The PDK used here is ASAP7 with modified .lib files: the timing, capacitance and power values were changed, while the .lef, .gds and wire RC files are unchanged. All results below are for the modified .lib, and differ from what the original PDK gives.

## src/rtl/core_pkg.sv

```systemverilog
// rtl/core_pkg.sv - shared opcode, immediate, ALU-op and state definitions for the core sequencer
package core_pkg;

    localparam logic [6:0] OP_R    = 7'b0110011;
    localparam logic [6:0] OP_I    = 7'b0010011;
    localparam logic [6:0] OP_LOAD = 7'b0000011;
    localparam logic [6:0] OP_BR   = 7'b1100011;
    localparam logic [6:0] OP_LUI  = 7'b0110111;

    // 2'b00 is deliberately unused: the immediate sub-controller does not decode it
    localparam logic [1:0] IMM_I = 2'b10;
    localparam logic [1:0] IMM_B = 2'b01;
    localparam logic [1:0] IMM_U = 2'b11;

    localparam logic [1:0] ALU_ADD   = 2'b00;
    localparam logic [1:0] ALU_SUB   = 2'b01;
    localparam logic [1:0] ALU_FUNCT = 2'b10;
    localparam logic [1:0] ALU_PASSB = 2'b11;

    typedef enum logic [2:0] {
        S_FETCH  = 3'd0,
        S_DECODE = 3'd1,
        S_EXEC   = 3'd2,
        S_MEM    = 3'd3,
        S_WB     = 3'd4,
        S_TRAP   = 3'd5
    } state_t;

    typedef enum logic [2:0] {
        C_R    = 3'd0,
        C_I    = 3'd1,
        C_LOAD = 3'd2,
        C_BR   = 3'd3,
        C_LUI  = 3'd4
    } iclass_t;

endpackage

```

## src/rtl/mem_wdog.sv

```systemverilog
// rtl/mem_wdog.sv - saturating watchdog on an outstanding memory request
module mem_wdog #(
    parameter int TMO_W   = 8,
    parameter int TMO_LIM = 200
) (
    input  logic clk,
    input  logic rst,
    input  logic req,
    input  logic ready,
    output logic timeout
);

    localparam logic [TMO_W-1:0] LIM_M1 = TMO_W'(TMO_LIM - 1);

    logic [TMO_W-1:0] cnt;

    always_ff @(posedge clk) begin
        if (rst || !req || ready) begin
            cnt <= '0;
        end else if (cnt != {TMO_W{1'b1}}) begin
            cnt <= cnt + 1'b1;
        end
    end

    // Fires on the TMO_LIM-th unanswered cycle; a ready in that same cycle wins.
    assign timeout = req && !ready && (cnt >= LIM_M1);

endmodule

```

## src/rtl/core_seq_ctrl.sv

```systemverilog
// rtl/core_seq_ctrl.sv - multi-cycle FETCH/DECODE/EXEC/MEM/WB sequencer for the RV32I core
module core_seq_ctrl
    import core_pkg::*;
#(
    parameter int TMO_W   = 8,
    parameter int TMO_LIM = 200
) (
    input  logic       clk,
    input  logic       rst,
    input  logic [6:0] opcode,
    input  logic       alu_zero,
    input  logic       mem_ready,
    output logic       mem_req,
    output logic       mem_ifetch,
    output logic       ir_we,
    output logic       pc_we,
    output logic       pc_src,
    output logic [1:0] imm_ctr,
    output logic       alu_src_b,
    output logic [1:0] alu_op,
    output logic       wb_sel,
    output logic       reg_we,
    output logic       trap,
    output logic       trap_cause
);

    state_t     state, state_nxt;
    iclass_t    cls_q, dec_cls;
    logic [1:0] imm_q, dec_imm;
    logic       asb_q, dec_asb;
    logic [1:0] aop_q, dec_aop;
    logic       dec_legal;
    logic       cause_q, cause_nxt;
    logic       timeout;

    logic mem_req_c, mem_ifetch_c, ir_we_c, pc_we_c, pc_src_c, wb_sel_c, reg_we_c;

    mem_wdog #(
        .TMO_W   (TMO_W),
        .TMO_LIM (TMO_LIM)
    ) u_wdog (
        .clk     (clk),
        .rst     (rst),
        .req     (mem_req),
        .ready   (mem_ready),
        .timeout (timeout)
    );

    always_comb begin
        dec_legal = 1'b1;
        dec_cls   = C_R;
        dec_imm   = imm_q;
        dec_asb   = 1'b0;
        dec_aop   = ALU_FUNCT;
        case (opcode)
            OP_R:    begin dec_cls = C_R;                                                        end
            OP_I:    begin dec_cls = C_I;    dec_imm = IMM_I; dec_asb = 1'b1; dec_aop = ALU_FUNCT; end
            OP_LOAD: begin dec_cls = C_LOAD; dec_imm = IMM_I; dec_asb = 1'b1; dec_aop = ALU_ADD;   end
            OP_BR:   begin dec_cls = C_BR;   dec_imm = IMM_B; dec_asb = 1'b0; dec_aop = ALU_SUB;   end
            OP_LUI:  begin dec_cls = C_LUI;  dec_imm = IMM_U; dec_asb = 1'b1; dec_aop = ALU_PASSB; end
            default: dec_legal = 1'b0;
        endcase
    end

    always_comb begin
        state_nxt    = state;
        cause_nxt    = cause_q;
        mem_req_c    = 1'b0;
        mem_ifetch_c = 1'b0;
        ir_we_c      = 1'b0;
        pc_we_c      = 1'b0;
        pc_src_c     = 1'b0;
        wb_sel_c     = 1'b0;
        reg_we_c     = 1'b0;
        case (state)
            S_FETCH: begin
                mem_req_c    = 1'b1;
                mem_ifetch_c = 1'b1;
                if (timeout) begin
                    state_nxt = S_TRAP;
                    cause_nxt = 1'b1;
                end else if (mem_ready) begin
                    ir_we_c   = 1'b1;
                    pc_we_c   = 1'b1;
                    state_nxt = S_DECODE;
                end
            end
            S_DECODE: begin
                if (dec_legal) begin
                    state_nxt = S_EXEC;
                end else begin
                    state_nxt = S_TRAP;
                    cause_nxt = 1'b0;
                end
            end
            S_EXEC: begin
                case (cls_q)
                    C_BR: begin
                        pc_we_c   = alu_zero;
                        pc_src_c  = alu_zero;
                        state_nxt = S_FETCH;
                    end
                    C_LOAD:  state_nxt = S_MEM;
                    default: state_nxt = S_WB;
                endcase
            end
            S_MEM: begin
                mem_req_c = 1'b1;
                if (timeout) begin
                    state_nxt = S_TRAP;
                    cause_nxt = 1'b1;
                end else if (mem_ready) begin
                    state_nxt = S_WB;
                end
            end
            S_WB: begin
                reg_we_c  = 1'b1;
                wb_sel_c  = (cls_q == C_LOAD);
                state_nxt = S_FETCH;
            end
            S_TRAP:  state_nxt = S_TRAP;
            default: state_nxt = S_FETCH;
        endcase
    end

    always_ff @(posedge clk) begin
        if (rst) begin
            state   <= S_FETCH;
            cls_q   <= C_R;
            imm_q   <= IMM_I;
            asb_q   <= 1'b0;
            aop_q   <= ALU_ADD;
            cause_q <= 1'b0;
        end else begin
            state   <= state_nxt;
            cause_q <= cause_nxt;
            if (state == S_DECODE && dec_legal) begin
                cls_q <= dec_cls;
                imm_q <= dec_imm;
                asb_q <= dec_asb;
                aop_q <= dec_aop;
            end
        end
    end

    // Reset masks every output so an interrupted instruction issues no partial write.
    assign mem_req    = !rst && mem_req_c;
    assign mem_ifetch = !rst && mem_ifetch_c;
    assign ir_we      = !rst && ir_we_c;
    assign pc_we      = !rst && pc_we_c;
    assign pc_src     = !rst && pc_src_c;
    assign wb_sel     = !rst && wb_sel_c;
    assign reg_we     = !rst && reg_we_c;
    assign imm_ctr    = rst ? IMM_I : imm_q;
    assign alu_src_b  = !rst && asb_q;
    assign alu_op     = rst ? ALU_ADD : aop_q;
    assign trap       = !rst && (state == S_TRAP);
    assign trap_cause = !rst && cause_q;

endmodule

```

## config.mk

```make
export PLATFORM = asap7
export DESIGN_NAME = core_seq_ctrl
export DESIGN_NICKNAME = d
export VERILOG_FILES = /design/src/rtl/core_pkg.sv /design/src/rtl/mem_wdog.sv /design/src/rtl/core_seq_ctrl.sv
export SDC_FILE = /design/constraint.sdc
export NUM_CORES = 1
export LEC_CHECK = 0
export ABC_CLOCK_PERIOD_IN_PS = 210
export BUFFER_PORTS_ARGS = -buffer_cell BUFx2_ASAP7_75t_R
export CORE_UTILIZATION = 55
export CORNER = TC
export CTS_CLUSTER_DIAMETER = 20
export CTS_CLUSTER_SIZE = 28
export DETAILED_ROUTE_END_ITERATION = 8
export PLACE_DENSITY = 0.76
export SETUP_SLACK_MARGIN = 20.0
export SYNTH_ARGS = -nofsm -noshare
export SYNTH_HDL_FRONTEND = slang
export SYNTH_SLANG_ARGS = --single-unit
export TC_NLDM_LIB_FILES = /design/modified/asap7sc7p5t_AO_RVT_TT_nldm_211120.lib /design/modified/asap7sc7p5t_INVBUF_RVT_TT_nldm_220122.lib /design/modified/asap7sc7p5t_OA_RVT_TT_nldm_211120.lib /design/modified/asap7sc7p5t_SIMPLE_RVT_TT_nldm_211120.lib /design/modified/asap7sc7p5t_SEQ_RVT_TT_nldm_220123.lib
```

## constraint.sdc

```tcl
# times in ps, capacitances in fF
create_clock -name clk -period 210 [get_ports clk]
set_clock_uncertainty 5 [all_clocks]
set_input_delay 31.5 -clock clk [delete_from_list [all_inputs] [get_ports clk]]
set_output_delay 31.5 -clock clk [all_outputs]
set_load 1 [all_outputs]
```

## asap7_excerpts/config.mk

```make
# From asap7/config.mk (excerpt)
# A value set with ?= is a default, which the design's own settings replace.
export DONT_USE_CELLS          = *x1p*_ASAP7* *xp*_ASAP7*
export DONT_USE_CELLS          += SDF* ICG*
export IO_PLACER_H             ?= M4
export IO_PLACER_V             ?= M5
export MIN_ROUTING_LAYER       ?= M2
export MIN_CLK_ROUTING_LAYER   ?= M4
export MAX_ROUTING_LAYER       ?= M7
```

## asap7_excerpts/tech.lef

```lef
# From asap7/lef/asap7_tech_1x_201209.lef (excerpt)
LAYER M2
  TYPE ROUTING ;
  DIRECTION HORIZONTAL ;
  WIDTH 0.018 ;
  PITCH 0.045 0.036 ;
END M2
LAYER M3
  TYPE ROUTING ;
  DIRECTION VERTICAL ;
  PITCH 0.036 ;
  WIDTH 0.018 ;
END M3
LAYER M4
  TYPE ROUTING ;
  DIRECTION HORIZONTAL ;
  PITCH 0.048 ;
  WIDTH 0.024 ;
END M4
LAYER M5
  TYPE ROUTING ;
  DIRECTION VERTICAL ;
  PITCH 0.048 ;
  WIDTH 0.024 ;
END M5
LAYER M6
  TYPE ROUTING ;
  DIRECTION HORIZONTAL ;
  PITCH 0.064 ;
  WIDTH 0.032 ;
END M6
LAYER M7
  TYPE ROUTING ;
  DIRECTION VERTICAL ;
  PITCH 0.064 ;
  WIDTH 0.032 ;
  TYPE ROUTING ;
  DIRECTION VERTICAL ;
END M7
# From asap7/lef/asap7sc7p5t_28_R_1x_220121a.lef (excerpt)
SITE asap7sc7p5t
  CLASS CORE ;
  SIZE 0.054 BY 0.270 ;
END asap7sc7p5t
```

## asap7_excerpts/setRC.tcl

```tcl
# From asap7/setRC.tcl (excerpt)
# kohm/um and fF/um, for estimates until the routed wires are extracted.
set_layer_rc -layer M2 -resistance 4.62311E-02 -capacitance 1.84542E-01
set_layer_rc -layer M3 -resistance 3.63251E-02 -capacitance 1.53955E-01
set_layer_rc -layer M4 -resistance 2.03083E-02 -capacitance 1.89434E-01
set_layer_rc -layer M5 -resistance 1.93005E-02 -capacitance 1.71593E-01
set_layer_rc -layer M6 -resistance 1.18619E-02 -capacitance 1.76146E-01
set_layer_rc -layer M7 -resistance 1.25311E-02 -capacitance 1.47030E-01
set_wire_rc -signal -resistance 3.23151E-02 -capacitance 1.73323E-01
set_wire_rc -clock -resistance 5.13971E-02 -capacitance 1.44549E-01
```

## asap7_excerpts/modified/cells.lib

```liberty
/* Modified .lib (not the original ASAP7 values) */
/* Excerpt of the modified library that the flow read. It holds, for a selection of cell families,
   the type with the most instances after synthesis of the first run. It also covers part of the
   worst setup path after layout of the first run. Some of that path's arcs have their delay table,
   with only the index points near the path's slews and loads. The other tables are samples, cut to
   their first index points. All files have the units and conditions of the first. Everything else
   is left out. */
/* /design/modified/asap7sc7p5t_AO_RVT_TT_nldm_211120.lib (modified) */
library (asap7sc7p5t_AO_RVT_TT_nldm_211120) {
  delay_model : table_lookup;
  capacitive_load_unit (1,ff);
  leakage_power_unit : "1pW";
  time_unit : "1ps";
  voltage_unit : "1V";
  nom_voltage : 0.7;
  lu_table_template (delay_template_7x7_x1) {
    variable_1 : input_net_transition;
    variable_2 : total_output_net_capacitance;
  }
  cell (AOI211x1_ASAP7_75t_R) {
    area : 0.17496;
    leakage_power () {
      value : 151.878;
    }
    pin (Y) {
      direction : output;
      function : "(!A1 * !B * !C) + (!A2 * !B * !C)";
      timing () {
        related_pin : "A1";
        timing_sense : negative_unate;
        timing_type : combinational;
        cell_rise (delay_template_7x7_x1) {
          index_1 ("5, 10, 20");
          index_2 ("0.72, 1.44, 2.88");
          values ( \
            "8.63532, 11.3629, 16.7878", \
            "9.48226, 12.2172, 17.6518", \
            "10.891, 13.6591, 19.0999" \
          );
        }
      }
    }
    pin (A1) {
      direction : input;
      capacitance : 1.00205;
    }
    pin (A2) {
      direction : input;
      capacitance : 1.10417;
    }
    pin (B) {
      direction : input;
      capacitance : 1.07442;
    }
    pin (C) {
      direction : input;
      capacitance : 1.17631;
    }
  }
}
/* /design/modified/asap7sc7p5t_INVBUF_RVT_TT_nldm_220122.lib (modified) */
library (asap7sc7p5t_INVBUF_RVT_TT_nldm_211120) {
  lu_table_template (delay_template_7x7_x1) {
    variable_1 : input_net_transition;
    variable_2 : total_output_net_capacitance;
  }
  cell (BUFx6f_ASAP7_75t_R) {
    area : 0.1458;
    leakage_power () {
      value : 368.345;
    }
    pin (Y) {
      direction : output;
      function : "A";
      timing () {
        related_pin : "A";
        timing_sense : positive_unate;
        timing_type : combinational;
        cell_rise (delay_template_7x7_x1) {
          index_1 ("5, 10");
          index_2 ("2.88, 5.76");
          values ( \
            "14.542, 16.9393", \
            "16.2557, 18.648" \
          );
        }
      }
    }
    pin (A) {
      direction : input;
      capacitance : 1.41939;
    }
  }
  cell (INVx1_ASAP7_75t_R) {
    area : 0.04374;
    leakage_power () {
      value : 43.485;
    }
    pin (Y) {
      direction : output;
      function : "!A";
    }
    pin (A) {
      direction : input;
      capacitance : 0.793508;
    }
  }
  cell (INVx3_ASAP7_75t_R) {
    area : 0.0729;
    pin (Y) {
      direction : output;
      function : "!A";
      timing () {
        related_pin : "A";
        timing_sense : negative_unate;
        timing_type : combinational;
        cell_rise (delay_template_7x7_x1) {
          index_1 ("20, 40");
          index_2 ("1.44, 2.88, 5.76");
          values ( \
            "10.5262, 13.6223, 18.4582", \
            "14.0088, 18.4491, 25.0608" \
          );
        }
      }
    }
    pin (A) {
      direction : input;
      capacitance : 2.26158;
    }
  }
}
/* /design/modified/asap7sc7p5t_OA_RVT_TT_nldm_211120.lib (modified) */
library (asap7sc7p5t_OA_RVT_TT_nldm_211120) {
  lu_table_template (delay_template_7x7_x1) {
    variable_1 : input_net_transition;
    variable_2 : total_output_net_capacitance;
  }
  cell (OA211x2_ASAP7_75t_R) {
    area : 0.11664;
    leakage_power () {
      value : 213.902;
    }
    pin (Y) {
      direction : output;
      function : "(A1 * B * C) + (A2 * B * C)";
      timing () {
        related_pin : "A1";
        timing_sense : positive_unate;
        timing_type : combinational;
        cell_rise (delay_template_7x7_x1) {
          index_1 ("5, 10");
          index_2 ("1.44, 2.88, 5.76");
          values ( \
            "21.3603, 24.7597, 30.4354", \
            "22.5044, 25.9081, 31.577" \
          );
        }
      }
    }
    pin (A1) {
      direction : input;
      capacitance : 0.590591;
    }
    pin (A2) {
      direction : input;
      capacitance : 0.625459;
    }
    pin (B) {
      direction : input;
      capacitance : 0.476513;
    }
    pin (C) {
      direction : input;
      capacitance : 0.489389;
    }
  }
}
/* /design/modified/asap7sc7p5t_SIMPLE_RVT_TT_nldm_211120.lib (modified) */
library (asap7sc7p5t_SIMPLE_RVT_TT_nldm_211120) {
  lu_table_template (delay_template_7x7_x1) {
    variable_1 : input_net_transition;
    variable_2 : total_output_net_capacitance;
  }
  power_lut_template (power_template_7x7_x1) {
    variable_1 : input_transition_time;
    variable_2 : total_output_net_capacitance;
  }
  cell (AND3x1_ASAP7_75t_R) {
    area : 0.08748;
    leakage_power () {
      value : 108.821;
    }
    pin (Y) {
      direction : output;
      function : "(A * B * C)";
      internal_power () {
        related_pin : "C";
        rise_power (power_template_7x7_x1) {
          index_1 ("5, 10");
          index_2 ("0.72, 1.44, 2.88");
          values ( \
            "0.157686, 0.164564, 0.171957", \
            "0.1525, 0.159064, 0.166501" \
          );
        }
      }
    }
    pin (A) {
      direction : input;
      capacitance : 0.648731;
    }
    pin (B) {
      direction : input;
      capacitance : 0.608317;
    }
    pin (C) {
      direction : input;
      capacitance : 0.607519;
    }
  }
  cell (AND5x2_ASAP7_75t_R) {
    area : 0.2916;
    pin (Y) {
      direction : output;
      function : "(A * B * C * D * E)";
      timing () {
        related_pin : "D";
        timing_sense : positive_unate;
        timing_type : combinational;
        cell_rise (delay_template_7x7_x1) {
          index_1 ("10, 20");
          index_2 ("5.76, 11.52");
          values ( \
            "44.5338, 56.0842", \
            "46.476, 58.0204" \
          );
        }
      }
    }
    pin (A) {
      direction : input;
      capacitance : 1.09716;
    }
    pin (B) {
      direction : input;
      capacitance : 1.04387;
    }
    pin (C) {
      direction : input;
      capacitance : 1.0756;
    }
    pin (D) {
      direction : input;
      capacitance : 1.04238;
    }
    pin (E) {
      direction : input;
      capacitance : 1.02843;
    }
  }
  cell (NAND2x1_ASAP7_75t_R) {
    area : 0.08748;
    leakage_power () {
      value : 103.096;
    }
    pin (Y) {
      direction : output;
      function : "(!A) + (!B)";
      timing () {
        related_pin : "A";
        timing_sense : negative_unate;
        timing_type : combinational;
        cell_rise (delay_template_7x7_x1) {
          index_1 ("5, 10, 20");
          index_2 ("0.72, 1.44");
          values ( \
            "6.74512, 8.67185", \
            "7.86013, 9.8501", \
            "10.238, 12.1904" \
          );
        }
      }
      internal_power () {
        related_pin : "B";
        rise_power (power_template_7x7_x1) {
          index_1 ("5, 10");
          index_2 ("0.72, 1.44");
          values ( \
            "0.343194, 0.356846", \
            "0.329693, 0.340389" \
          );
        }
      }
    }
    pin (A) {
      direction : input;
      capacitance : 1.24763;
    }
    pin (B) {
      direction : input;
      capacitance : 1.24782;
    }
  }
  cell (NOR2x1_ASAP7_75t_R) {
    area : 0.08748;
    leakage_power () {
      value : 123.915;
    }
    pin (Y) {
      direction : output;
      function : "(!A * !B)";
      timing () {
        related_pin : "A";
        timing_sense : negative_unate;
        timing_type : combinational;
        cell_rise (delay_template_7x7_x1) {
          index_1 ("5, 10");
          index_2 ("0.72, 1.44, 2.88");
          values ( \
            "9.49606, 12.3667, 18.0219", \
            "11.0345, 13.9278, 19.6124" \
          );
        }
      }
    }
    pin (A) {
      direction : input;
      capacitance : 1.17159;
    }
    pin (B) {
      direction : input;
      capacitance : 1.1901;
    }
  }
  cell (OR2x2_ASAP7_75t_R) {
    area : 0.08748;
    pin (Y) {
      direction : output;
      function : "(A) + (B)";
      timing () {
        related_pin : "B";
        timing_sense : positive_unate;
        timing_type : combinational;
        cell_rise (delay_template_7x7_x1) {
          index_1 ("10, 20");
          index_2 ("1.44, 2.88");
          values ( \
            "11.5534, 13.5928", \
            "13.5301, 15.5158" \
          );
        }
      }
    }
    pin (A) {
      direction : input;
      capacitance : 0.628329;
    }
    pin (B) {
      direction : input;
      capacitance : 0.645747;
    }
  }
  cell (OR3x1_ASAP7_75t_R) {
    area : 0.08748;
    leakage_power () {
      value : 95.8229;
    }
    pin (Y) {
      direction : output;
      function : "(A) + (B) + (C)";
    }
    pin (A) {
      direction : input;
      capacitance : 0.733471;
    }
    pin (B) {
      direction : input;
      capacitance : 0.685797;
    }
    pin (C) {
      direction : input;
      capacitance : 0.686152;
    }
  }
  cell (XOR2x1_ASAP7_75t_R) {
    area : 0.17496;
    leakage_power () {
      value : 243.675;
    }
    pin (Y) {
      direction : output;
      function : "(A * !B) + (!A * B)";
      timing () {
        related_pin : "A";
        timing_sense : positive_unate;
        timing_type : combinational;
        when : "!B";
        cell_rise (delay_template_7x7_x1) {
          index_1 ("5, 10");
          index_2 ("0.72, 1.44");
          values ( \
            "11.8608, 14.0362", \
            "13.0406, 15.1734" \
          );
        }
      }
    }
    pin (A) {
      direction : input;
      capacitance : 2.11141;
    }
    pin (B) {
      direction : input;
      capacitance : 2.11639;
    }
  }
}
/* /design/modified/asap7sc7p5t_SEQ_RVT_TT_nldm_220123.lib (modified) */
library (asap7sc7p5t_SEQ_RVT_TT_nldm_220123) {
  lu_table_template (delay_template_7x7) {
    variable_1 : input_net_transition;
    variable_2 : total_output_net_capacitance;
  }
  power_lut_template (passive_power_template_7x1) {
    variable_1 : input_transition_time;
  }
  cell (DFFHQNx1_ASAP7_75t_R) {
    area : 0.2916;
    leakage_power () {
      value : 287.171;
    }
    pin (QN) {
      direction : output;
      function : "IQN";
    }
    pin (CLK) {
      direction : input;
      capacitance : 0.43201;
      internal_power () {
        when : "(!D * !QN)";
        fall_power (passive_power_template_7x1) {
          index_1 ("5, 10, 20");
          values ( \
            "0.826325, 0.821383, 0.812889" \
          );
        }
      }
    }
    pin (D) {
      direction : input;
      capacitance : 0.508528;
    }
    ff (IQN,IQNN) {
      clocked_on : "CLK";
      next_state : "!D";
    }
  }
  cell (DFFHQNx2_ASAP7_75t_R) {
    area : 0.30618;
    pin (QN) {
      direction : output;
      function : "IQN";
      timing () {
        related_pin : "CLK";
        timing_sense : non_unate;
        timing_type : rising_edge;
        cell_fall (delay_template_7x7) {
          index_1 ("20, 40");
          index_2 ("2.88, 5.76");
          values ( \
            "40.1506, 45.6925", \
            "43.4893, 49.0335" \
          );
        }
      }
    }
    pin (CLK) {
      direction : input;
      capacitance : 0.432122;
    }
    pin (D) {
      direction : input;
      capacitance : 0.508716;
    }
    ff (IQN,IQNN) {
      clocked_on : "CLK";
      next_state : "!D";
    }
  }
}
```

The following results are with the modified .lib, not the original.
The excerpt's cells in the synthesized netlist of the first run
instances and area
  library cell      number  total area (um^2)
  DFFHQNx1          20      5.832
  AND3x1            13      1.137
  INVx1             13      0.569
  NAND2x1           12      1.050
  NOR2x1            10      0.875
  OA211x2           7       0.816
  OR3x1             5       0.437
  OR2x2             4       0.350
  AOI211x1          3       0.525
  BUFx6f            3       0.437
  XOR2x1            1       0.175
  other types (22)  48      5.380
  total             139     17.583

Cell delays on the worst setup path of the routed design of the first run
Loads are pin plus wire capacitance. Wire resistance can move a delay away from a plain table lookup.

launch
  kind = flip-flop to output port
  launch clock arrival = 45.4 ps

arc by arc
  library cell  arc        edges         input wire delay (ps)  slew at the input (ps)  fanout  load (fF)  cell delay (ps)  arrival at the output (ps)
  DFFHQNx2      CLK -> QN  rise -> fall  0.0                    31.7                    2       3.84       43.8             89.2
  INVx3         A -> Y     fall -> rise  0.3                    20.5                    1       1.36       10.4             99.8
  AND5x2        D -> Y     rise -> rise  0.2                    11.0                    2       1.81       36.8             136.8
  AND4x2        A -> Y     rise -> rise  0.1                    16.0                    2       2.03       32.7             169.7
  OR2x2         B -> Y     rise -> rise  0.3                    17.4                    1       1.58       13.2             183.1
  BUFx6f        A -> Y     rise -> rise  0.2                    6.9                     1       1.12       13.7             197.0

end of the path
  arrival = 197.1 ps
  data required time = 173.5 ps
  path slack = -23.6 ps

The following results are with the modified .lib, not the original.
==> results of run 1 <==
## cell usage after synthesis (all sizes together)
| master | count | share of area |
|---|---|---|
| AO22 | 1 | 0.0075 |
| DFFHQN | 20 | 0.33 |
| OA21 | 5 | 0.029 |
| OR2 | 4 | 0.020 |
| OA31 | 2 | 0.025 |
| AND5 | 1 | 0.0066 |
| XOR2 | 2 | 0.019 |
| OAI21 | 7 | 0.046 |
| AO21 | 4 | 0.021 |
| BUF | 6 | 0.038 |
| INV | 16 | 0.042 |
| OA222 | 1 | 0.010 |
| AND3 | 14 | 0.070 |
| AO32 | 2 | 0.013 |
| OR4 | 2 | 0.012 |
| NAND3 | 1 | 0.0091 |
| NAND2 | 12 | 0.060 |
| AOI211 | 3 | 0.030 |
| OR3 | 5 | 0.025 |
| NOR3 | 2 | 0.018 |
| OA211 | 7 | 0.046 |
| AOI21 | 1 | 0.0066 |
| AND4 | 7 | 0.042 |
| OR5 | 1 | 0.0066 |
| NOR2 | 10 | 0.050 |
| AND2 | 3 | 0.015 |
## metal layers
layer	vias up	global-route usage	wire, um
M2	726	0.165	126
M1	568	-	-
M5	0	0.0195	8
M3	74	0.154	177
M6	0	0	0
M4	11	0.0283	33
M7	-	0	0
## worst paths after layout
path | from | end | slack, ps | depth (start not counted)
worst min register to register | imm_q[0] | imm_q[0] | 32 | 1
worst max register to register | state[1] | state[2] | -12 | 8
worst min-delay path | mem_ready | state[0] | 13 | 3
worst max-delay path | state[1] | pc_we | -24 | 5
## where the power goes
group | internal, mW | switching (mW)
logic | 0.0371 | 0.0296
registers | 0.166 | 0.00447
clock network | 0.0211 | 0.0336
total | 0.224 | 0.0677
## cells by family after synthesis
| group | count (synthesis) |
|---|---|
| XOR/XNOR | 2 |
| buffers and inverters | 22 |
| AND/OR/NAND/NOR | 62 |
| flip-flops | 20 |
| AO/OA/AOI/OAI | 33 |
## registers in the layout, summed over array words and instances (netlist names)
signal / cells
asb_q: 1
state: 3
u_wdog.cnt: 8
cls_q: 3
imm_q: 2
aop_q: 2
cause_q: 1
## timing repair
action                     CTS  global route
gates resized for setup     20             5
pin swaps                    7             2
setup endpoints to repair   12            21
setup buffers                9             1
## area by class of cell
type                    count  share of cell area
multi-input cells          97               0.481
flip-flops and latches     20               0.259
repair buffers             40               0.162
well taps                  40              0.0515
inverters                  16              0.0348
clock buffers               3             0.00966
clock inverters             1             0.00258
## critical path: cells and delay by family (launching register included)
kind / cells / cell delay [ps]
and+or+nand+nor: 3 / 83
DFF: 1 / 44
buffers and inverters: 2 / 24
## stage by stage
step	utilization	setup slack [ps]	hold slack (ps)	instances	cell area, um^2
CTS	0.731	-20.9	11.9	216	22.2
global route	0.746	-27.6	13.2	217	22.6
floorplan	-	23.5	28.8	139	17.8
detailed placement	0.677	12.8	32.0	203	20.5
finish	0.746	-23.6	12.6	217	22.6
global placement	0.677	15.7	30.6	203	20.5
==> summary.txt, run 1 <==
Run status = finished with violations
Failing checks = setup timing
Die H = 7.65 um
Peak Freq = 4280 MHz
Crit path DAT = 197 ps
Area of the die = 58.6 um^2
CP peak stage delay = 44 ps
Pwr dens = 12900 mW/mm^2
CP max stage cell = DFFHQNx2
Period minus WS final = 234 ps
Drt wl/cell = 1.59 um
Chip width = 7.65 um
Rows = 20
CTS tree = done
DP HPWL = 268 um
Vias in the first global route = 1349
NumNets Final = 189
RSZ-0062 raised after global routing = true
Max-Cap Viols = 0
Fill cell count = 164
Max Slew Vio Count = 0
Routed wire length = 345 um
Area Growth Syn to Fin = 28.7%
Drt drc = 0
Clock transition at path regs = 32 ps
Htree depth = 1
Final hold vios = 0
I/O pins = 25
Most common cell after layout, fill and taps aside = BUFx2
Largest net degree at the start of global routing = 13
Clock latency at the later pin of the worst-skew pair = 46 ps
Flops & latches, synth = 20
Crit path launch type = register
Syn Inst Count = 139
Final WS setup = -23.6 ps
Unique masters post-synth = 33
Crit Path Class = reg -> out
Fraction of layout instances using a drive strength above 1 = 0.469
Avg Inst Size Synth = 0.126 um^2
Number of buffers created by CTS = 3
Multi-input gate area = 10.9 um^2
Ant. Diodes = 0
Initial Util = 0.580
Sequential cell area = 5.86 um^2
Via-to-Cell Ratio = 6.35
YS warnings = 1
Commonest non-fill, non-tap cells in the layout = BUFx2, DFFHQNx1, BUFx3
Post-synthesis xor/xnor area fraction = 0.0191
Drt first pass iters = 4
Slew @ Worst Pin = 54.5 ps
Power, Total = 292 uW
Final GP Congestion = 0.488
First-pass GRT wire length = 587 um
Worst Path Required = 174 ps
Worst slew margin = 0.830
Syn Nets = 150
Root buf cell = BUFx2
Overall global routing resource usage = 0.0754
Final setup vio count = 14
Starting DRT DRC Count = 30
Compound-Gate Fraction of Synth Area = 0.235
Period Utilization, post-route = 1.11
Leak = 25.6 nW
Port Buffers = 24
DR vias = 1379
Critical path capture point type = primary output
Clock Sink Count = 20
Clock Tree Buf Depth = 2
Register area share after synthesis = 0.332
Min-delay worst type = in -> reg
Final setup TNS = -116 ps
Adder-Cell Fraction of Synth Area = 0
Simple-gate area share of the yosys netlist = 0.334
VDD IR-drop max = 8.33 mV
Cts hold-fix bufs = 0
CP Cell Sequence = INVx3, AND5x2, AND4x2, OR2x2, BUFx6f
Remaining Overflow, GRT = 0
Largest family of logic cells by synthesized area = simple AND/OR/NAND/NOR gates
CP max FO = 2
Core ar. = 30.3 um^2
Area of the mapped netlist = 17.6 um^2
ANT nets after route = 0
No activity file was read; power rests on OpenSTA's default activity.
==> run 2, diff against run 1 <==
--- a/config.mk
+++ b/config.mk
@@ -5,14 +5,15 @@
 export SDC_FILE = /design/constraint.sdc
 export NUM_CORES = 1
 export LEC_CHECK = 0
-export ABC_CLOCK_PERIOD_IN_PS = 210
+export ABC_CLOCK_PERIOD_IN_PS = 270
 export BUFFER_PORTS_ARGS = -buffer_cell BUFx2_ASAP7_75t_R
-export CORE_UTILIZATION = 55
+export CORE_UTILIZATION = 60
 export CORNER = TC
 export CTS_CLUSTER_DIAMETER = 20
 export CTS_CLUSTER_SIZE = 28
 export DETAILED_ROUTE_END_ITERATION = 8
-export PLACE_DENSITY = 0.76
+export GPL_ROUTABILITY_DRIVEN = 1
+export PLACE_DENSITY = 0.82
 export SETUP_SLACK_MARGIN = 20.0
 export SYNTH_ARGS = -nofsm -noshare
 export SYNTH_HDL_FRONTEND = slang
==> constraint.sdc (replaced) <==
# times in ps, capacitances in fF
create_clock -name clk -period 270 [get_ports clk]
set_clock_uncertainty 5 [all_clocks]
set_input_delay 40.5 -clock clk [delete_from_list [all_inputs] [get_ports clk]]
set_output_delay 40.5 -clock clk [all_outputs]
set_load 1 [all_outputs]
The following results are with the modified .lib, not the original.
==> run 2 against run 1 <==
Compared with the run above: the flow now finishes without violations; combinational power down 39%; setup slack better by 50 ps; wire length down 5.2%; design area down 6.4%; global-route usage down 0.32 points; first-iteration DRC count unchanged; die area down 6.2%; non-clock buffer count down 7; via count down 2.2%; hold slack better by 5.2 ps; final cell count down 4.1%; sequential share of layout area up 1.8 points; largest power group unchanged.
==> summary.txt, run 2 (same netlist as run 1, synthesis figures left out) <==
Chip width = 7.41 um (-3.1%)
Critical path capture point type = primary output
Regs by FF count = u_wdog.cnt: 8 flops, cls_q: 3 flops, state: 3 flops
Cts hold-fix bufs = 0 (unchanged)
Number of buffers created by CTS = 3 (unchanged)
M3 WL = 158 um (-11%)
Peak Freq = 4100 MHz
Starting DRT DRC Count = 30 (unchanged)
Clock latency at the later pin of the worst-skew pair = 47 ps (about the same)
Final setup TNS = 0 ps (+116 ps)
First-pass GRT wire length = 548 um (-6.6%)
RSZ-0062 raised after global routing = false
Port Buffers = 24 (unchanged)
Rows = 19 (-5.0%)
Period minus WS final = 244 ps
Max-Cap Viols = 0 (unchanged)
Min-delay worst type = in -> reg
Routed wire length = 327 um (-5.2%)
Remaining Overflow, GRT = 0 (unchanged)
Drt first pass iters = 2 (-2)
Slew @ Worst Pin = 90.4 ps (+35.9 ps)
Number of flip-flops in the largest register = 8 (unchanged)
Crit path launch type = register
Ant. Diodes = 0 (unchanged)
CP peak stage delay = 41 ps (-3 ps)
Most common cell after layout, fill and taps aside = BUFx2
Final GP Congestion = 0.487 (-0.14%)
Clock Sink Count = 20 (unchanged)
VDD IR-drop max = 6.10 mV (-27%)
Clock transition at path regs = 33 ps (about the same)
Via-to-Cell Ratio = 6.49 (+2.1%)
ANT nets after route = 0 (unchanged)
NumNets Final = 182 (-3.7%)
Run status = complete, no violations
I/O pins = 25 (unchanged)
Clock Tree Buf Depth = 2 (unchanged)
CP max FO = 7 (+5)
Htree depth = 1 (unchanged)
CP max stage cell = DFFHQNx1
Vias in the first global route = 1297 (-3.9%)
Initial Util = 0.641 (+0.0613)
Final hold vios = 0 (unchanged)
Reg with most FFs = u_wdog.cnt
Core ar. = 27.4 um^2 (-9.6%)
Drt wl/cell = 1.57 um (-1.1%)
Area Growth Syn to Fin = 20.4%
Worst Path Required = 225 ps (+51 ps)
Drt drc = 0 (unchanged)
Worst slew margin = 0.718 (-0.112)
Fraction of layout instances using a drive strength above 1 = 0.418 (-0.0513)
Final setup vio count = 0 (-14)
Max Slew Vio Count = 0 (unchanged)
Pwr dens = 10300 mW/mm^2 (-20%)
Root buf cell = BUFx2
DR vias = 1349 (-2.2%)
M2 WL = 130 um (+3.2%)
Die H = 7.41 um (-3.1%)
Crit Path Class = reg -> out
Final Util = 0.772 (+0.0258)
Crit path DAT = 198 ps (about the same)
Area of the die = 55.0 um^2 (-6.2%)
Overall global routing resource usage = 0.0722 (-0.00322)
DP HPWL = 253 um (-5.4%)
CTS tree = done
Power, Total = 217 uW (-26%)
CP Cell Sequence = BUFx6f, AND3x2, AND3x1, OR2x2, BUFx2
Largest net degree at the start of global routing = 13 (unchanged)
Commonest non-fill, non-tap cells in the layout = BUFx2, DFFHQNx1, INVx1
Leak = 23.0 nW (-10%)
M4 wire length = 33 um (unchanged)
Period Utilization, post-route = 0.902
==> run 2: power by group <==
part	internal (mW)	total (mW)	switching, mW
logic	0.0201	0.0410	0.0209
clock network	0.0164	0.0432	0.0268
registers	0.129	0.133	0.00373
==> run 2: layout make-up <==
class	instances	area [um^2]
clock buffers	3	0.219
clock inverters	1	0.0583
fillers	137	6.25
inverters	16	0.744
multi-input cells	97	10.5
flip-flops and latches	20	5.86
well taps	38	1.11
repair buffers	33	2.65
==> run 2: metal layers <==
metal	share of wire	up-vias	track usage
M1	-	553	-
M2	0.40	711	0.163
M3	0.48	78	0.143
M4	0.10	7	0.0278
M5	0.015	0	0.0164
M6	0	0	0
M7	0	-	0
==> run 2: final timing paths <==
path / from / end / slack (ps) / cells after the start
worst max register to register: state[0] / aop_q[1] / 52 / 5
worst min-delay path: mem_ready / state[0] / 18 / 3
worst max-delay path: state[1] / pc_we / 26 / 5
worst min register to register: imm_q[0] / imm_q[0] / 33 / 1
==> run 2: per-stage QoR <==
| stage | hold WS [ps] | area (um^2) | std cells | worst slack, ps |
|---|---|---|---|---|
| final | 17.8 | 21.2 | 208 | 26.4 |
| after global routing | 17.4 | 21.2 | 208 | 22.2 |
| after CTS | 18.0 | 20.5 | 203 | 20.1 |
| after detailed placement | 29.9 | 20.0 | 198 | 63.3 |
| after global placement | 31.2 | 20.0 | 198 | 66.1 |
| after floorplan | 28.8 | 17.6 | 139 | 64.1 |
==> run 2: what timing repair did <==
item,CTS,global route
endpoints found under the setup margin,2,1
pin swaps,0,1
hold endpoints to repair,0,0
resized for setup,4,2
setup buffers,1,5
==> run 2: worst max-delay path, delay by kind of cell (launching register included) <==
family	cells	cell delay [ps]
buffers and inverters	2	40
DFF	1	41
and+or+nand+nor	3	70
==> run 3, diff against run 2 <==
==> constraint.sdc (replaced) <==
# times in ps, capacitances in fF
create_clock -name clk -period 270 [get_ports clk]
set_clock_uncertainty 5 [all_clocks]
set_input_delay 40.5 -clock clk [delete_from_list [all_inputs] [get_ports clk]]
set_output_delay 40.5 -clock clk [all_outputs]
set_load 0.5 [all_outputs]
The following results are with the modified .lib, not the original.
==> run 3 against run 2 <==
Compared with the run above: wire length decreased by 2.1%; non-clock buffer count decreased by 1; critical path type unchanged; first-iteration DRC count decreased by 57%; clock power about the same; critical endpoint unchanged; die area unchanged; global-route usage decreased by 0.16 points; clock-buffer cell count unchanged; sequential power about the same; critical path depth unchanged; design area decreased by 0.69%.
==> summary.txt, run 3 (same netlist as run 1, synthesis figures left out) <==
DP HPWL = 249 um (-1.9%)
Run status = complete, no violations
ANT nets after route = 0 (unchanged)
Reg with most FFs = u_wdog.cnt
Ant. Diodes = 0 (unchanged)
Area Growth Syn to Fin = 19.6%
Final setup vio count = 0 (unchanged)
Worst slew margin = 0.711 (-0.00635)
Period Utilization, post-route = 0.903 (+0.00102)
Via-to-Cell Ratio = 6.62 (+2.1%)
Clock transition at path regs = 31 ps (about the same)
Routed wire length = 320 um (-2.1%)
Period minus WS final = 244 ps (+0.275 ps)
Rows = 19 (unchanged)
Area of the die = 55.0 um^2 (unchanged)
Port Buffers = 24 (unchanged)
Cts hold-fix bufs = 0 (unchanged)
Min-delay worst type = in -> reg
Final GP Congestion = 0.486 (-0.14%)
Htree depth = 1 (unchanged)
DR vias = 1371 (+1.6%)
Worst Path Required = 225 ps (about the same)
Dpl cell area = 20.0 um^2 (unchanged)
Flop pwr share = 0.616 (+0.004)
I/O pins = 25 (unchanged)
Clock latency at the later pin of the worst-skew pair = 47 ps (about the same)
Commonest non-fill, non-tap cells in the layout = BUFx2, DFFHQNx1, INVx1
Most common cell after layout, fill and taps aside = BUFx2
Switching Power = 50.6 uW (-1.6%)
Final setup TNS = 0 ps (unchanged)
Pint = 165 uW (-0.30%)
Crit path DAT = 198 ps (about the same)
Drt wl/cell = 1.55 um (-1.7%)
Final WS setup = 26.1 ps (-0.275 ps)
Die H = 7.41 um (unchanged)
Vias in the first global route = 1264 (-2.5%)
Clock Power Share = 0.199 (about the same)
Overall global routing resource usage = 0.0705 (-0.00164)
First-pass GRT wire length = 533 um (-2.7%)
Leak = 22.7 nW (-1.5%)
Largest net degree at the start of global routing = 13 (unchanged)
Remaining Overflow, GRT = 0 (unchanged)
Sw Ratio = 0.234 (-0.00228)
Clock Tree Buf Depth = 2 (unchanged)
Dpl ws = 64.1 ps (+0.765 ps)
Finished Cell Area = 21.0 um^2 (-0.69%)
Clock Sink Count = 20 (unchanged)
Max Slew Vio Count = 0 (unchanged)
Critical path capture point type = primary output
CP max FO = 3 (-4)
NumNets Final = 181 (-0.55%)
Pwr dens = 10300 mW/mm^2 (about the same)
RSZ-0062 raised after global routing = false
VDD IR-drop max = 5.04 mV (-17%)
Final hold vios = 0 (unchanged)
Root buf cell = BUFx2
Number of buffers created by CTS = 3 (unchanged)
Crit path launch type = register
Hold slack = 18.1 ps (+0.270 ps)
Drt drc = 0 (unchanged)
Fill cell count = 145 (+5.8%)
CTS tree = done
Starting DRT DRC Count = 13 (-57%)
Slew @ Worst Pin = 92.4 ps (+2.03 ps)
Max-Cap Viols = 0 (unchanged)
Regs by FF count = u_wdog.cnt: 8 flops, cls_q: 3 flops, state: 3 flops
Initial Util = 0.641 (unchanged)
Core ar. = 27.4 um^2 (unchanged)
Number of flip-flops in the largest register = 8 (unchanged)
Comb power frac = 0.185 (-0.004)
Power, Total = 216 uW (-0.59%)
Crit Path Class = reg -> out
Drt first pass iters = 2 (unchanged)
Peak Freq = 4100 MHz (-0.11%)
Fraction of layout instances using a drive strength above 1 = 0.414 (-0.00345)
Chip width = 7.41 um (unchanged)
==> run 3: cell types whose count changed in the layout (fill, tap and decap cells not counted), sizes merged <==
cell | before | now
BUF | 36 | 35
==> run 3: critical path: stages, from the launching register on <==
cell,delay [ps]
DFFHQNx1,40
INVx2,12
AND5x2,38
AND4x2,34
OR2x2,12
BUFx2,15
==> run 3: layout make-up <==
type                            count  area, um^2  share of cell area
Multi-Input combinational cell     97        10.5               0.501
Sequential cell                    20        5.86               0.279
Timing Repair Buffer               32        2.51               0.119
Tap cell                           38        1.11              0.0527
Inverter                           16       0.744              0.0354
Clock buffer                        3       0.219              0.0104
Clock inverter                      1      0.0583             0.00277
==> run 3: per-layer routing <==
layer	GRT usage	part of all wire	wire length, um
M6	0	0	0
M7	0	0	0
M2	0.157	0.38	123
M5	0.0179	0.019	6
M4	0.0322	0.12	37
M3	0.137	0.48	153
==> run 3: timing repair <==
| item | CTS | global route |
|---|---|---|
| endpoints found under the setup margin | 2 | 1 |
| pin swaps | 0 | 1 |
| setup buffers | 2 | 3 |
| gates resized for setup | 4 | 2 |
==> run 3: path summary, 6_finish.rpt <==
| kind | slack [ps] | cells after the start | end | start |
|---|---|---|---|---|
| worst max-delay path | 26 | 5 | pc_we | state[1] |
| worst min-delay path | 18 | 3 | state[0] | mem_ready |
| worst max register to register | 52 | 5 | aop_q[1] | state[0] |
| worst min register to register | 32 | 1 | imm_q[0] | imm_q[0] |
==> run 3: power groups by stage <==
| stage | logic [mW] | clock network [mW] | registers [mW] |
|---|---|---|---|
| final | 0.0401 | 0.0430 | 0.133 |
| after global routing | 0.0414 | 0.0459 | 0.133 |
| after CTS | 0.0395 | 0.0434 | 0.133 |
| after detailed placement | 0.0373 | 0 | 0.139 |
| after global placement | 0.0369 | 0 | 0.139 |
| after floorplan | 0.0326 | 0 | 0.137 |
==> run 3: through the flow <==
stage | cells | util
2_1_floorplan | 139 | -
3_3_place_gp | 198 | 0.730
3_5_place_dp | 198 | 0.730
4_1_cts | 204 | 0.750
5_1_grt | 207 | 0.767
6_report | 207 | 0.767
